<file path="src/rtl/mips_pkg.sv">
// Shared MIPS constants: opcode/funct values used to recognise control
// instructions, the NOP encoding injected as a bubble, and the fetch
// state encoding.
package mips_pkg;

    localparam logic [5:0] OP_RTYPE = 6'b000000;
    localparam logic [5:0] OP_BEQ   = 6'b000100;
    localparam logic [5:0] OP_BNE   = 6'b000101;
    localparam logic [5:0] OP_J     = 6'b000010;
    localparam logic [5:0] OP_JAL   = 6'b000011;

    localparam logic [5:0] FUNCT_JR = 6'b001000;

    localparam logic [31:0] NOP_INSTR = 32'h0000_0000;

    // RUN: fetching normally. WAIT_RESOLVE: a control instruction is in
    // flight and fetch is parked until WB returns the next PC.
    typedef enum logic {
        RUN          = 1'b0,
        WAIT_RESOLVE = 1'b1
    } fetch_state_t;

endpackage

</file>
<file path="src/rtl/ctrl_instr_detect.sv">
// Combinational decode flagging instructions that change control flow
// (beq, bne, j, jal, jr). Takes only the opcode and funct fields so it can
// be shared with the hazard unit without dragging the whole word along.
module ctrl_instr_detect
    import mips_pkg::*;
(
    input  logic [5:0] opcode,
    input  logic [5:0] funct,
    output logic       is_control
);

    // Opcode decode; jr is the only R-type that redirects.
    always_comb begin
        is_control = 1'b0;
        case (opcode)
            OP_BEQ, OP_BNE, OP_J, OP_JAL: is_control = 1'b1;
            OP_RTYPE:                     is_control = (funct == FUNCT_JR);
            default:                      is_control = 1'b0;
        endcase
    end

endmodule

</file>
<file path="src/rtl/if_fetch_control_unit.sv">
// Instruction-fetch front end. Holds the PC and the IF/ID pipeline register.
// Branches and jumps resolve only in WB, so after fetching a control
// instruction this block parks, feeds NOP bubbles to decode, and resumes at
// the PC that WB sends back on redirect.
module if_fetch_control_unit
    import mips_pkg::*;
#(
    parameter int          NBits       = 32,
    parameter logic [31:0] RESET_PC    = 32'h0040_0000,
    parameter int          COUNT_WIDTH = 16
) (
    input  logic                   clk,
    input  logic                   reset,
    input  logic                   stall,
    input  logic                   redirect_valid,
    input  logic [NBits-1:0]       redirect_pc,
    output logic [NBits-1:0]       imem_addr,
    input  logic [NBits-1:0]       imem_rdata,
    output logic [NBits-1:0]       out_PC_4,
    output logic [NBits-1:0]       out_Instruction,
    output logic                   out_Valid,
    output logic                   waiting,
    output logic [COUNT_WIDTH-1:0] bubble_count
);

    fetch_state_t           state_reg;
    logic [NBits-1:0]       pc_reg;
    logic [NBits-1:0]       pc_plus4;
    logic                   fetched_is_control;

    // PC+4 wraps naturally at the NBits boundary.
    assign pc_plus4  = pc_reg + NBits'(4);
    assign imem_addr = pc_reg;
    assign waiting   = (state_reg == WAIT_RESOLVE);

    ctrl_instr_detect u_detect (
        .opcode     (imem_rdata[31:26]),
        .funct      (imem_rdata[5:0]),
        .is_control (fetched_is_control)
    );

    // PC, fetch state, IF/ID register and bubble counter. Redirect wins over
    // both stall (for PC/state) and a normal fetch; a bubble keeps the last
    // PC+4 so decode still sees a sensible link value.
    always_ff @(posedge clk or posedge reset) begin
        if (reset) begin
            state_reg       <= RUN;
            pc_reg          <= RESET_PC[NBits-1:0];
            out_PC_4        <= '0;
            out_Instruction <= '0;
            out_Valid       <= 1'b0;
            bubble_count    <= '0;
        end else if (redirect_valid) begin
            pc_reg    <= redirect_pc;
            state_reg <= RUN;
            if (!stall) begin
                out_Instruction <= NBits'(NOP_INSTR);
                out_Valid       <= 1'b0;
                if (bubble_count != '1)
                    bubble_count <= bubble_count + 1'b1;
            end
        end else if (state_reg == RUN) begin
            if (!stall) begin
                out_PC_4        <= pc_plus4;
                out_Instruction <= imem_rdata;
                out_Valid       <= 1'b1;
                pc_reg          <= pc_plus4;
                if (fetched_is_control)
                    state_reg <= WAIT_RESOLVE;
            end
        end else begin
            if (!stall) begin
                out_Instruction <= NBits'(NOP_INSTR);
                out_Valid       <= 1'b0;
                if (bubble_count != '1)
                    bubble_count <= bubble_count + 1'b1;
            end
        end
    end

endmodule

</file>
<file path="config.mk">
export PLATFORM = asap7
export DESIGN_NAME = if_fetch_control_unit
export DESIGN_NICKNAME = d
export VERILOG_FILES = /design/src/rtl/mips_pkg.sv /design/src/rtl/ctrl_instr_detect.sv /design/src/rtl/if_fetch_control_unit.sv
export SDC_FILE = /design/constraint.sdc
export NUM_CORES = 1
export LEC_CHECK = 0
export ABC_AREA = 1
export BUFFER_PORTS_ARGS = -buffer_cell BUFx2_ASAP7_75t_R
export CORE_MARGIN = 1
export CORE_UTILIZATION = 31
export CORNER = BC
export DETAILED_ROUTE_END_ITERATION = 10
export SYNTH_ARGS = -nofsm -noshare
export SYNTH_HDL_FRONTEND = slang
export SYNTH_HIERARCHICAL = 1
export SYNTH_MINIMUM_KEEP_SIZE = 0
export SYNTH_SLANG_ARGS = --single-unit
</file>
<file path="constraint.sdc">
# times in ps, capacitances in fF
create_clock -name clk -period 440 [get_ports clk]
set_clock_uncertainty 5 [all_clocks]
set_input_delay 44 -clock clk [delete_from_list [all_inputs] [get_ports clk]]
set_output_delay 44 -clock clk [all_outputs]
set_load 5 [all_outputs]
</file>
Yosys cells after proc, flatten, opt, wreduce, memory -nomap -nowiden:

Index checks and enable logic that the tools add are counted.

* add/subtract/negate cells: 2
* equal/unequal tests: 9
* mux-type cells: 20
* bitwise gates (word level): 3
* reductions and logical operators: 5

Operators with widths (number)
* $mux W32: 7
* $mux W16: 4
* $add A32 B3 Y32 const B: 1
* $add A16 B1 Y16 const B: 1
* $ne A16 B16 Y1 const B: 1
* $eq A6 B2 Y1 const B: 2
* $eq A6 B3 Y1 const B: 2
* $mux W1: 8
* $eq A6 B4 Y1 const B: 1
* $logic_not A6 Y1: 1
* $reduce_or A4 Y1: 1
* $ne A3 B1 Y1 const B: 1
* $not A1 Y1: 3
* $reduce_and A3 Y1: 1
* $ne A2 B1 Y1 const B: 1
* $ne A2 B2 Y1 const B: 1
* $pmux W1 S2: 1
* $reduce_and A2 Y1: 1
* $reduce_bool A2 Y1: 1

* flip-flop bits (word level): 114
* input bits: 68
* output and inout bits: 114
* logic and storage cells: 45

Logic depth before layout (Yosys ltp):

Gate-level depths: netlist (run 1).

* depth after elaboration: 7
* mapped depth: 8
* depth with buffers taken out: 8

Modules after synthesis:

Netlist (run 1), hierarchy kept.

By module, submodules not included
* if_fetch_control_unit: instances 1, cells each 628, area each 91.577 µm², sequential area each 43.215 µm²
* ctrl_instr_detect: instances 1, cells each 15, area each 1.400 µm², sequential area each 0.000 µm²

Least setup slack after synthesis (run 1):

Ideal clock, no wire load.

* path type: register to register
* start point: register bubble_count[1]
* end point: register bubble_count[14]
* setup time: 14.9 ps
* arrival: 170.9 ps
* data required time: 420.1 ps
* path slack: 249.2 ps
* stages on the path, launching flop included: 8
* buffers on the path: 1
* clock period less this slack: 190.8 ps
* path through: DFFASRHQNx1 > NOR2x2 > NAND3x2 > NOR3x2 > AOI21x1 > BUFx6f > OAI21x1 > NAND2x2

* cells in the longest elaborated chain, start to end: 5
* elaborated cells between the ends (all ways): 6
* classes of those cells: add/sub (1); eq/ne (1); mux (4)

Ends and longest elaborated chain
* start: declaration: line if_fetch_control_unit.sv:23 `output logic [COUNT_WIDTH-1:0] bubble_count`
* start signal: assignment: line if_fetch_control_unit.sv:60 `bubble_count <= bubble_count + 1'b1;`
* start signal: assignment: line if_fetch_control_unit.sv:76 `bubble_count <= bubble_count + 1'b1;`
* $add A16 B1 Y16 / $ne A16 B16 Y1 (equally long branches)
* $mux W16 (*): line if_fetch_control_unit.sv:59, if_fetch_control_unit.sv:75
* $mux W16 (*): line if_fetch_control_unit.sv:56, if_fetch_control_unit.sv:72
* $mux W16: line if_fetch_control_unit.sv:62 `end else if (state_reg == RUN) begin`
* $mux W16 (*): line if_fetch_control_unit.sv:53 `end else if (redirect_valid) begin`

Mark *: on every way between the ends. The rest lies on a longest branch, timed or not. The select of a mux whose other input is x is not followed.
A chain may end at the register's enable or synchronous reset.

Worst setup path in the final report (run 1):

* start point: register bubble_count[1]
* end point: register bubble_count[0]

* cells in the longest elaborated chain, start to end: 5

Ends and longest elaborated chain (line)
* $ne A16 B16 Y1 (*): if_fetch_control_unit.sv:59, if_fetch_control_unit.sv:75
* $mux W16 (*) (2 in series)
* $mux W16
* $mux W16 (*)

Marked as above.

==> run summary, run 1 <==
Setup Buffers After CTS -> 0
die width -> 19.3 microns
Final Hold Fails -> 0
Max Cap Viol -> 0
CTS tree -> built
synthesized flop and latch total -> 114
most frequent cells in the layout -> BUFx2 (296), INVx1 (130), DFFASRHQNx1 (114), TIEHIx1 (114), NAND2x1 (71)
RSZ-0062 raised after global routing -> no
crit path time final -> 243 ps
die extent in y -> 19.3 microns
part of the power in the clock network -> 0.351
fill cell count -> 1502
largest net degree at the start of global routing -> 75
YS warnings -> 33
register area -> 43.2 sq um
final net count -> 1119
Slew headroom -> 0.183
vias in the first global route -> 6779
TritonRoute pass-1 iters -> 3
num rows -> 63
crit end category -> flip-flop
f_max -> 4.12 GHz
combinational power share -> 0.325
Pint -> 817 uW
CTS Buf Count -> 17
pwr/cell area -> 10300 mW/mm^2
DR vias/cell -> 6.14
clock input transition at the sequential cells of the worst setup and hold paths -> 11 ps
Post-Syn Area per Cell -> 0.145 sq um
I/O pins -> 182
Layout Area Growth over Synthesis -> 36.4%
outcome -> finished, final reports clean
DRC -> 0
net switching power -> 484 uW
worst path bufs/invs -> 1
placed cell count -> 1045
CP required -> 482 ps
register area share after synthesis -> 0.465
setup TNS -> 0 ps
clock tree buffer depth -> 2
most common cell after layout, fill and taps aside -> BUFx2
kind of critical path -> reg2reg
core area -> 294 sq um
switching share of power -> 0.372
leakage power -> 57.3 nW
number of setup violations in the final report -> 0
first-pass GRT wire length -> 3510 microns
final core occ -> 0.431
Starting Density -> 0.316
Clock Sinks -> 114
routed len/inst -> 1.94 microns
layout cell share with drive strength beyond 1 -> 0.385
clock root cell -> BUFx4
biggest cell delay along the critical path -> 58 ps
final wirelength -> 2310 microns
detailed placement HPWL -> 1710 microns
Synth cell types -> 34
Placed Area -> 113 sq um
Reg power frac -> 0.324
GR Util All Layers -> 0.0764
Syn Inst Count -> 643
antenna cell count -> 0
worst-path cell chain -> NOR2x2, NAND3x2, NOR3x2, AOI21x1, BUFx6f, XOR2x2
final antenna-violating net count -> 0
GP Congestion -> 0.552
H-tree levels -> 4
final instance area -> 127 sq um
final hold slack -> 1.81 ps
CP Max Fanout -> 11
Final Cycle Share -> 0.552
DIE AREA -> 373 sq um
input/output buffers -> 181
CP Launch Type -> flip-flop
slowest stage cell on the critical path -> DFFASRHQNx1
Non-Filler Instances -> 1190
DRT iter0 DRCs -> 162
Critical Path AT -> 285 ps
Final Max Tran Viols -> 0
Worst-Skew Late Latency -> 64 ps
Top delay family on crit path -> simple AND/OR/NAND/NOR gates
Hold/Removal Path Class -> in2async
area taken by multi-input logic gates -> 41.4 sq um
mapped cell area -> 93.0 sq um
Max VDD drop -> 0.00334 V
total gr overflow -> 0
detailed-route via count -> 7308
Slew @ Worst Pin -> 261 ps
area by class of cell:
cell class / count / share of cell area
tie: 114 / 0.0393
clock inverter: 7 / 0.00460
inverter: 139 / 0.0491
clock buffer: 25 / 0.0352
timing repair buffer: 301 / 0.176
tap: 126 / 0.0290
sequential: 114 / 0.341
multi-input combinational: 364 / 0.326
final timing paths:
path / startpoint / end / slack (ps) / cells past startpoint
hold / removal: reset / out_PC_4[0]$_DFFE_PP0P_ / 2 / 3
min in group clk: redirect_pc[30] / imem_addr[30]$_DFFE_PP0P_ / 2 / 4
setup / recovery: bubble_count[1]$_DFFE_PP0P_ / bubble_count[0]$_DFFE_PP0P_ / 197 / 6
setup reg to reg: bubble_count[1]$_DFFE_PP0P_ / bubble_count[0]$_DFFE_PP0P_ / 197 / 6
hold reg to reg: out_PC_4[7]$_DFFE_PP0P_ / out_PC_4[7]$_DFFE_PP0P_ / 34 / 1
max in group asynchronous: reset / imem_addr[22]$_DFFE_PP1P_ / 307 / 3
sequential cells by signal, indices dropped and copies added (netlist names):
name	count
imem_addr	32
out_Instruction	32
out_PC_4	32
bubble_count	16
out_Valid	1
waiting	1
worst reg2reg max path: stages (launching register included):
cell	delay [ps]
DFFASRHQNx1	58
NOR2x2	24
NAND3x2	25
NOR3x2	16
AOI21x1	44
BUFx6f	29
XOR2x2	27
power by group through the flow:
stage                     clock network [mW]  registers [mW]  logic [mW]
final                                  0.457           0.422       0.423
after global routing                   0.477           0.426       0.442
after CTS                              0.464           0.422       0.423
after detailed placement                   0           0.428       0.403
after global placement                     0           0.427       0.401
after floorplan                            0           0.423       0.305
cells in the mapped netlist:
master       number  area share
AND4x1            3      0.0033
AOI21x1           7      0.0088
NOR3x2            1      0.0031
NAND3x1           4      0.0069
OA21x2            9      0.0099
NOR2x1           53       0.050
BUFx2            18       0.014
AND3x1            3      0.0028
XNOR2x2           1      0.0017
TIEHIx1           1     0.00047
NOR3x1            2      0.0034
BUFx3             3      0.0028
AND2x2           19       0.018
NAND2x1          71       0.067
NOR2x2            8       0.013
NAND2x2           8       0.013
AO22x1           33       0.047
AO32x1            1      0.0013
OR4x1             2      0.0022
XOR2x2           18       0.031
OAI21x1          65       0.082
BUFx6f            3      0.0047
AOI22x1          25       0.039
BUFx4f            1      0.0013
AO21x1           14       0.013
NAND3x2           2      0.0063
INVx1           131       0.062
DFFASRHQNx1     114        0.46
AO221x1           3      0.0047
INVx2             8      0.0050
AOI211x1          1      0.0019
AO31x2            1      0.0025
AO21x2            1      0.0011
OAI22x1           9       0.014
per-stage QoR:
stage	power, mW	setup WS, ps
finish	1.30	197
floorplan	0.728	93.7
detailed placement	0.831	162
global placement	0.829	161
global route	1.34	185
CTS	1.31	196
layer usage:
layer	share of wire	wire length (microns)	vias to the layer above	GRT usage
M7	0	0	-	0
M6	0	0	0	0
M5	0.055	126	0	0.0275
M4	0.088	204	127	0.0295
M3	0.46	1060	429	0.142
M2	0.40	919	4010	0.178
M1	-	-	2742	-
what timing repair did:
action	4_1_cts	5_1_grt
gates resized for setup	0	0
endpoints found under the hold margin	63	18
hold buffers	98	14
kinds of logic after synthesis:
group | after synthesis | share of synthesized area
XOR/XNOR | 19 | 0.0328
AND/OR/NAND/NOR | 176 | 0.188
AO/OA/AOI/OAI | 169 | 0.225
buffers and inverters | 164 | 0.0895
flip-flops | 114 | 0.465
other | 1 | 0.000470
Power figures use the tool's default switching activity.
==> inputs of run 2 (changes only) <==
==> constraint.sdc (replaced) <==
# times in ps, capacitances in fF
create_clock -name clk -period 210 [get_ports clk]
set_clock_uncertainty 5 [all_clocks]
set_input_delay 21 -clock clk [delete_from_list [all_inputs] [get_ports clk]]
set_output_delay 21 -clock clk [all_outputs]
set_load 5 [all_outputs]
==> run summary, run 2 (synthesized netlist as in run 1, its figures left out) <==
most frequent cells in the layout -> BUFx2 (418), INVx1 (130), DFFASRHQNx1 (114), TIEHIx1 (114), NAND2x1 (70) (was BUFx2 (296), INVx1 (130), DFFASRHQNx1 (114), TIEHIx1 (114), NAND2x1 (71))
total gr overflow -> 0 (unchanged)
antenna cell count -> 0 (unchanged)
leakage power -> 64.9 nW (was 57.3 nW)
CP Launch Type -> flip-flop (unchanged)
Critical Path AT -> 246 ps (was 285 ps)
final antenna-violating net count -> 0 (unchanged)
clock tree buffer depth -> 2 (unchanged)
routed len/inst -> 1.83 microns (was 1.94 microns)
Reg power frac -> 0.310 (was 0.324)
slowest stage cell on the critical path -> DFFASRHQNx1 (unchanged)
I/O pins -> 182 (unchanged)
final wirelength -> 2440 microns (was 2310 microns)
clock input transition at the sequential cells of the worst setup and hold paths -> 12 ps (was 11 ps)
first-pass GRT wire length -> 3760 microns (was 3510 microns)
switching share of power -> 0.396 (was 0.372)
largest net degree at the start of global routing -> 37 (was 75)
Max Cap Viol -> 0 (unchanged)
die extent in y -> 19.3 microns (unchanged)
layout cell share with drive strength beyond 1 -> 0.459 (was 0.385)
worst r2r path cells -> 8 (was 6)
Worst-Skew Late Latency -> 62 ps (was 64 ps)
f_max -> 4.91 GHz (was 4.12 GHz)
DIE AREA -> 373 sq um (unchanged)
detailed placement HPWL -> 1720 microns (was 1710 microns)
detailed-route via count -> 7855 (was 7308)
pre-CTS WS -> 15.2 ps (was 162 ps)
most common cell after layout, fill and taps aside -> BUFx2 (unchanged)
Layout Area Growth over Synthesis -> 48.7% (was 36.4%)
fill cell count -> 1548 (was 1502)
setup TNS -> 0 ps (unchanged)
number of setup violations in the final report -> 0 (unchanged)
Hold/Removal Path Class -> in2reg (was in2async)
RSZ-0062 raised after global routing -> no (unchanged)
crit path time final -> 204 ps (was 243 ps)
outcome -> finished, final reports clean (unchanged)
num rows -> 63 (unchanged)
biggest cell delay along the critical path -> 50 ps (was 58 ps)
DRT iter0 DRCs -> 156 (was 162)
Pint -> 1.70 mW (was 817 uW)
input/output buffers -> 181 (unchanged)
reg2reg end -> imem_addr[21]$_DFFE_PP0P_ (was bubble_count[0]$_DFFE_PP0P_)
H-tree levels -> 4 (unchanged)
CTS tree -> built (unchanged)
core area -> 294 sq um (unchanged)
crit end category -> flip-flop (unchanged)
reg-to-reg slack, setup -> 6 ps (was 197 ps)
kind of critical path -> reg2reg (unchanged)
Final Max Tran Viols -> 0 (unchanged)
net switching power -> 1.11 mW (was 484 uW)
CP required -> 253 ps (was 482 ps)
TritonRoute pass-1 iters -> 4 (was 3)
Final Hold Fails -> 0 (unchanged)
start point of the worst min-delay path -> imem_rdata[20]
Placed Area -> 115 sq um (was 113 sq um)
die width -> 19.3 microns (unchanged)
CTS Buf Count -> 17 (unchanged)
worst-path cell chain -> INVx2, NOR2x2, NAND2x2, INVx3, BUFx10, OAI21x1, OAI21x1, BUFx2 (was NOR2x2, NAND3x2, NOR3x2, AOI21x1, BUFx6f, XOR2x2)
GP Congestion -> 0.549 (was 0.552)
DRC -> 0 (unchanged)
Slew headroom -> 0.706 (was 0.183)
pwr/cell area -> 20300 mW/mm^2 (was 10300 mW/mm^2)
Clock Sinks -> 114 (unchanged)
Worst Hold End -> out_Instruction[20]$_DFFE_PP0P_
Max VDD drop -> 0.00633 V (was 0.00334 V)
Pwr Total -> 2.81 mW (was 1.30 mW)
Slew @ Worst Pin -> 94.1 ps (was 261 ps)
part of the power in the clock network -> 0.333 (was 0.351)
combinational power share -> 0.357 (was 0.325)
final instance area -> 138 sq um (was 127 sq um)
Hold Path Depth -> 5
final net count -> 1261 (was 1119)
Final Cycle Share -> 0.969 (was 0.552)
Worst R2R Start -> waiting$_DFF_PP0_ (was bubble_count[1]$_DFFE_PP0P_)
worst setup margin -> 6.47 ps (was 197 ps)
Starting Density -> 0.316 (unchanged)
vias in the first global route -> 7442 (was 6779)
CP Max Fanout -> 20 (was 11)
cell mode on critical path -> OAI21x1
clock root cell -> BUFx4 (unchanged)
GR Util All Layers -> 0.0803 (was 0.0764)
DR vias/cell -> 5.90 (was 6.14)
## run 2: final cells by class
cell class / count / area (sq um) / area share
sequential: 114 / 43.2 / 0.313
multi-input combinational: 364 / 41.5 / 0.300
timing repair buffer: 443 / 33.2 / 0.240
inverter: 139 / 6.24 / 0.0451
tie: 114 / 4.99 / 0.0361
tap: 126 / 3.67 / 0.0266
clock buffer: 17 / 3.37 / 0.0244
clock inverter: 15 / 2.10 / 0.0152
## run 2: how the worst max path moves through the flow
stage	start	endpoint	slack (ps)
floorplan	bubble_count[1]$_DFFE_PP0P_	bubble_count[14]$_DFFE_PP0P_	19
global placement	bubble_count[0]$_DFFE_PP0P_	bubble_count[0]$_DFFE_PP0P_	18
detailed placement	bubble_count[0]$_DFFE_PP0P_	bubble_count[0]$_DFFE_PP0P_	15
CTS	imem_addr[6]$_DFFE_PP0P_	imem_addr[19]$_DFFE_PP0P_	4
global route	imem_addr[4]$_DFFE_PP0P_	imem_addr[19]$_DFFE_PP0P_	0.5
finish	waiting$_DFF_PP0_	imem_addr[21]$_DFFE_PP0P_	6
## run 2: through the flow
stage               hold slack (ps)  cells   util
floorplan                      17.4    756      -
global placement               29.6   1058  0.391
detailed placement             29.7   1058  0.391
CTS                           -1.70   1309  0.464
global route                  0.333   1332  0.470
finish                         2.16   1332  0.470
## run 2: power by group through the flow
| stage | Sequential, mW | Clock [mW] | Combinational (mW) |
|---|---|---|---|
| finish | 0.870 | 0.936 | 1.00 |
| global route | 0.876 | 0.978 | 1.05 |
| CTS | 0.871 | 0.946 | 0.993 |
| detailed placement | 0.883 | 0 | 0.881 |
| global placement | 0.883 | 0 | 0.880 |
| floorplan | 0.883 | 0 | 0.640 |
## run 2: per-layer routing
metal,wire length [microns],track usage,up-vias
M6,0,0,0
M7,0,0,-
M3,1140,0.154,421
M4,177,0.0254,116
M5,105,0.0238,0
M2,1010,0.191,4292
M1,-,-,3026
## run 2: worst max-delay path, delay by kind of cell (launching register included)
kind                   cells  cell delay [ps]
buffers and inverters      4               66
flip-flops                 1               50
AO/OA/AOI/OAI              2               31
AND/OR/NAND/NOR            2               24
## run 2: timing repair
action | CTS | global route
endpoints found under the setup margin | 0 | 8
hold endpoints to repair | 95 | 20
setup buffers | 0 | 5
resized for setup | 0 | 3
hold buffers | 219 | 18
==> inputs of run 3 (changes only) <==
--- a/config.mk
+++ b/config.mk
@@ -8,11 +8,11 @@
 export ABC_AREA = 1
 export BUFFER_PORTS_ARGS = -buffer_cell BUFx2_ASAP7_75t_R
 export CORE_MARGIN = 1
-export CORE_UTILIZATION = 31
+export CORE_UTILIZATION = 49
 export CORNER = BC
 export DETAILED_ROUTE_END_ITERATION = 10
+export PLACE_DENSITY = 0.78
 export SYNTH_ARGS = -nofsm -noshare
 export SYNTH_HDL_FRONTEND = slang
-export SYNTH_HIERARCHICAL = 1
-export SYNTH_MINIMUM_KEEP_SIZE = 0
 export SYNTH_SLANG_ARGS = --single-unit
+export TNS_END_PERCENT = 20
==> run summary, run 3 <==
CTS Buf Count -> 17 (unchanged)
YS warnings -> 1 (was 33)
Final Hold Fails -> 1 (was 0)
clock root cell -> BUFx4 (unchanged)
CTS tree -> built (unchanged)
start point of the worst min-delay path -> redirect_pc[30] (was imem_rdata[20])
register area share after synthesis -> 0.472 (was 0.465)
worst-path cell chain -> NOR2x2, NAND2x1, NOR2x1, NAND2x2, BUFx6f, OAI21x1, OAI22x1 (was INVx2, NOR2x2, NAND2x2, INVx3, BUFx10, OAI21x1, OAI21x1, BUFx2)
worst r2r path cells -> 7 (was 8)
CP Max Fanout -> 6 (was 20)
post-synthesis simple-gate area fraction -> 0.170 (was 0.188)
TritonRoute pass-1 iters -> 4 (unchanged)
final antenna-violating net count -> 0 (unchanged)
M3 WL -> 1230 microns (was 1140 microns)
largest family of logic cells by synthesized area -> compound AO/OA/AOI/OAI gates (unchanged)
wl on M2 -> 774 microns (was 1010 microns)
f_max -> 4.90 GHz (was 4.91 GHz)
synthesized flop and latch total -> 114 (unchanged)
slowest stage cell on the critical path -> DFFASRHQNx1 (unchanged)
Setup Buffers After CTS -> 0 (unchanged)
Slew @ Worst Pin -> 104 ps (was 94.1 ps)
Worst R2R Start -> imem_addr[2]$_DFFE_PP0P_ (was waiting$_DFF_PP0_)
Async SR Flop Fraction -> 1.00 (unchanged)
area leader, netlist -> DFFASRHQNx1 (unchanged)
detailed placement HPWL -> 1590 microns (was 1720 microns)
CP required -> 249 ps (was 253 ps)
final wirelength -> 2440 microns (about the same)
GR Util All Layers -> 0.123 (was 0.0803)
num rows -> 50 (was 63)
Top delay family on crit path -> simple AND/OR/NAND/NOR gates (was buffers and inverters)
crit path time final -> 204 ps (about the same)
Max VDD drop -> 0.00838 V (was 0.00633 V)
die width -> 15.7 microns (was 19.3 microns)
Slew headroom -> 0.675 (was 0.706)
CP Launch Type -> flip-flop (unchanged)
Final Max Tran Viols -> 0 (unchanged)
Layout Area Growth over Synthesis -> 47.3% (was 48.7%)
Clock Sinks -> 114 (unchanged)
most instantiated cells after synthesis -> INVx1 (116), DFFASRHQNx1 (114), OAI21x1 (67), NAND2x1 (48), NOR2x1 (48) (was INVx1 (131), DFFASRHQNx1 (114), NAND2x1 (71), OAI21x1 (65), NOR2x1 (53))
detailed-route via count -> 8006 (was 7855)
worst setup margin -> 5.92 ps (was 6.47 ps)
DR vias/cell -> 6.29 (was 5.90)
outcome -> complete, but fails checks (was finished, final reports clean)
antenna cell count -> 0 (unchanged)
final net count -> 1227 (was 1261)
pwr/cell area -> 21300 mW/mm^2 (was 20300 mW/mm^2)
Max Cap Viol -> 0 (unchanged)
Crit path depth -> 7 (was 8)
reg2reg end -> out_PC_4[21]$_DFFE_PP0P_ (was imem_addr[21]$_DFFE_PP0P_)
H-tree levels -> 4 (unchanged)
Top FF cell, synth -> DFFASRHQNx1 (unchanged)
DRC -> 0 (unchanged)
Critical Path AT -> 243 ps (was 246 ps)
die extent in y -> 15.7 microns (was 19.3 microns)
I/O pins -> 182 (unchanged)
worst path bufs/invs -> 1 (was 4)
dominant cells by area after synthesis -> DFFASRHQNx1 (47%), OAI21x1 (8.5%), INVx1 (5.5%), AO22x1 (4.9%), NAND2x1 (4.6%) (was DFFASRHQNx1 (46%), OAI21x1 (8.2%), NAND2x1 (6.7%), INVx1 (6.2%), NOR2x1 (5.0%))
most frequent cells in the layout -> BUFx2 (403), INVx1 (115), DFFASRHQNx1 (114), TIEHIx1 (114), OAI21x1 (67) (was BUFx2 (418), INVx1 (130), DFFASRHQNx1 (114), TIEHIx1 (114), NAND2x1 (70))
setup TNS -> 0 ps (unchanged)
layout cell share with drive strength beyond 1 -> 0.456 (was 0.459)
number of setup violations in the final report -> 0 (unchanged)
clock input transition at the sequential cells of the worst setup and hold paths -> 11 ps (was 12 ps)
Starting Density -> 0.498 (was 0.316)
M4 Routed Length -> 293 microns (was 177 microns)
vias in the first global route -> 7763 (was 7442)
Synth cell types -> 35 (was 34)
total gr overflow -> 0 (unchanged)
share of the synthesized area in the top cell type -> 0.472 (was 0.465)
fill cell count -> 860 (was 1548)
reg-to-reg slack, setup -> 6 ps (about the same)
most common cell after layout, fill and taps aside -> BUFx2 (unchanged)
Post-Syn Area per Cell -> 0.146 sq um (was 0.145 sq um)
xor/xnor share of the synthesized area -> 0.0352 (was 0.0328)
complex-gate fraction of the synthesized area -> 0.233 (was 0.225)
first-pass GRT wire length -> 3840 microns (was 3760 microns)
GP Congestion -> 0.567 (was 0.549)
biggest cell delay along the critical path -> 52 ps (was 50 ps)
most frequent cell after synthesis -> INVx1 (unchanged)
DIE AREA -> 245 sq um (was 373 sq um)
Syn Inst Count -> 625 (was 643)
mapped cell area -> 91.5 sq um (was 93.0 sq um)
Worst Hold End -> imem_addr[30]$_DFFE_PP0P_ (was out_Instruction[20]$_DFFE_PP0P_)
final hold slack -> -0.0495 ps (was 2.16 ps)
kind of critical path -> reg2reg (unchanged)
Hold Path Depth -> 6 (was 5)
area share of fa/ha/maj cells after synthesis -> 0 (unchanged)
routed len/inst -> 1.92 microns (was 1.83 microns)
largest net degree at the start of global routing -> 39 (was 37)
RSZ-0062 raised after global routing -> yes (was no)
crit end category -> flip-flop (unchanged)
clock tree buffer depth -> 2 (unchanged)
core area -> 184 sq um (was 294 sq um)
Hold/Removal Path Class -> in2reg (unchanged)
failing checks -> hold timing
DRT iter0 DRCs -> 123 (was 156)
Worst-Skew Late Latency -> 65 ps (was 62 ps)
Final Cycle Share -> 0.972 (was 0.969)
input/output buffers -> 181 (unchanged)
leakage power -> 63.6 nW (was 64.9 nW)
Pwr Total -> 2.87 mW (was 2.81 mW)
pre-CTS WS -> 10.6 ps (was 15.2 ps)
==> run 3: where the power goes <==
group / switching (mW) / internal, mW / total, mW
Sequential: 0.0959 / 0.777 / 0.873
Clock: 0.408 / 0.556 / 0.964
Combinational: 0.601 / 0.430 / 1.03
Total: 1.11 / 1.76 / 2.87
==> run 3: kinds of logic after synthesis <==
family          after synthesis
compound gates              177
xor+xnor                     20
buf+inv                     157
flops                       114
other cells                   1
simple gates                156
==> run 3: worst register-to-register path, stage by stage, from the launching register on <==
cell         delay, ps
DFFASRHQNx1         52
NOR2x2              18
NAND2x1             18
NOR2x1              23
NAND2x2             23
BUFx6f              21
OAI21x1             12
OAI22x1             12
==> run 3: per-layer routing <==
metal	part of all wire	track usage	vias to the layer above
M1	-	-	2972
M2	0.32	0.259	4225
M3	0.50	0.252	654
M4	0.12	0.0422	149
M5	0.056	0.0492	4
M6	0	0.000259	2
M7	0.0016	0.00186	-
==> run 3: timing repair <==
action	4_1_cts	5_1_grt
resized for setup	0	4
hold endpoints to repair	88	12
setup endpoints to repair	0	36
hold buffers	210	12
==> run 3: layout make-up <==
| class | count | area (sq um) | area share |
|---|---|---|---|
| sequential | 114 | 43.2 | 0.321 |
| multi-input combinational | 353 | 40.1 | 0.298 |
| timing repair buffer | 430 | 32.2 | 0.239 |
| inverter | 129 | 5.90 | 0.0438 |
| tie | 114 | 4.99 | 0.0370 |
| clock buffer | 19 | 3.83 | 0.0285 |
| tap | 100 | 2.92 | 0.0216 |
| clock inverter | 13 | 1.60 | 0.0119 |
==> run 3: stage by stage <==
stage                     cells  cell area (sq um)  utilization
after floorplan             738               96.5            -
after global placement     1018                113        0.615
after detailed placement   1018                113        0.615
after CTS                  1260                134        0.728
after global routing       1272                135        0.734
final                      1272                135        0.734
==> run 3: worst max path at each step <==
stage | startpoint | end | slack [ps]
CTS | waiting$_DFF_PP0_ | imem_addr[26]$_DFFE_PP0P_ | 6
global route | imem_addr[5]$_DFFE_PP0P_ | imem_addr[29]$_DFFE_PP0P_ | -3
global placement | imem_addr[5]$_DFFE_PP0P_ | out_PC_4[31]$_DFFE_PP0P_ | 15
finish | imem_addr[2]$_DFFE_PP0P_ | out_PC_4[21]$_DFFE_PP0P_ | 6
floorplan | bubble_count[1]$_DFFE_PP0P_ | bubble_count[13]$_DFFE_PP0P_ | 15
detailed placement | imem_addr[5]$_DFFE_PP0P_ | out_PC_4[31]$_DFFE_PP0P_ | 11
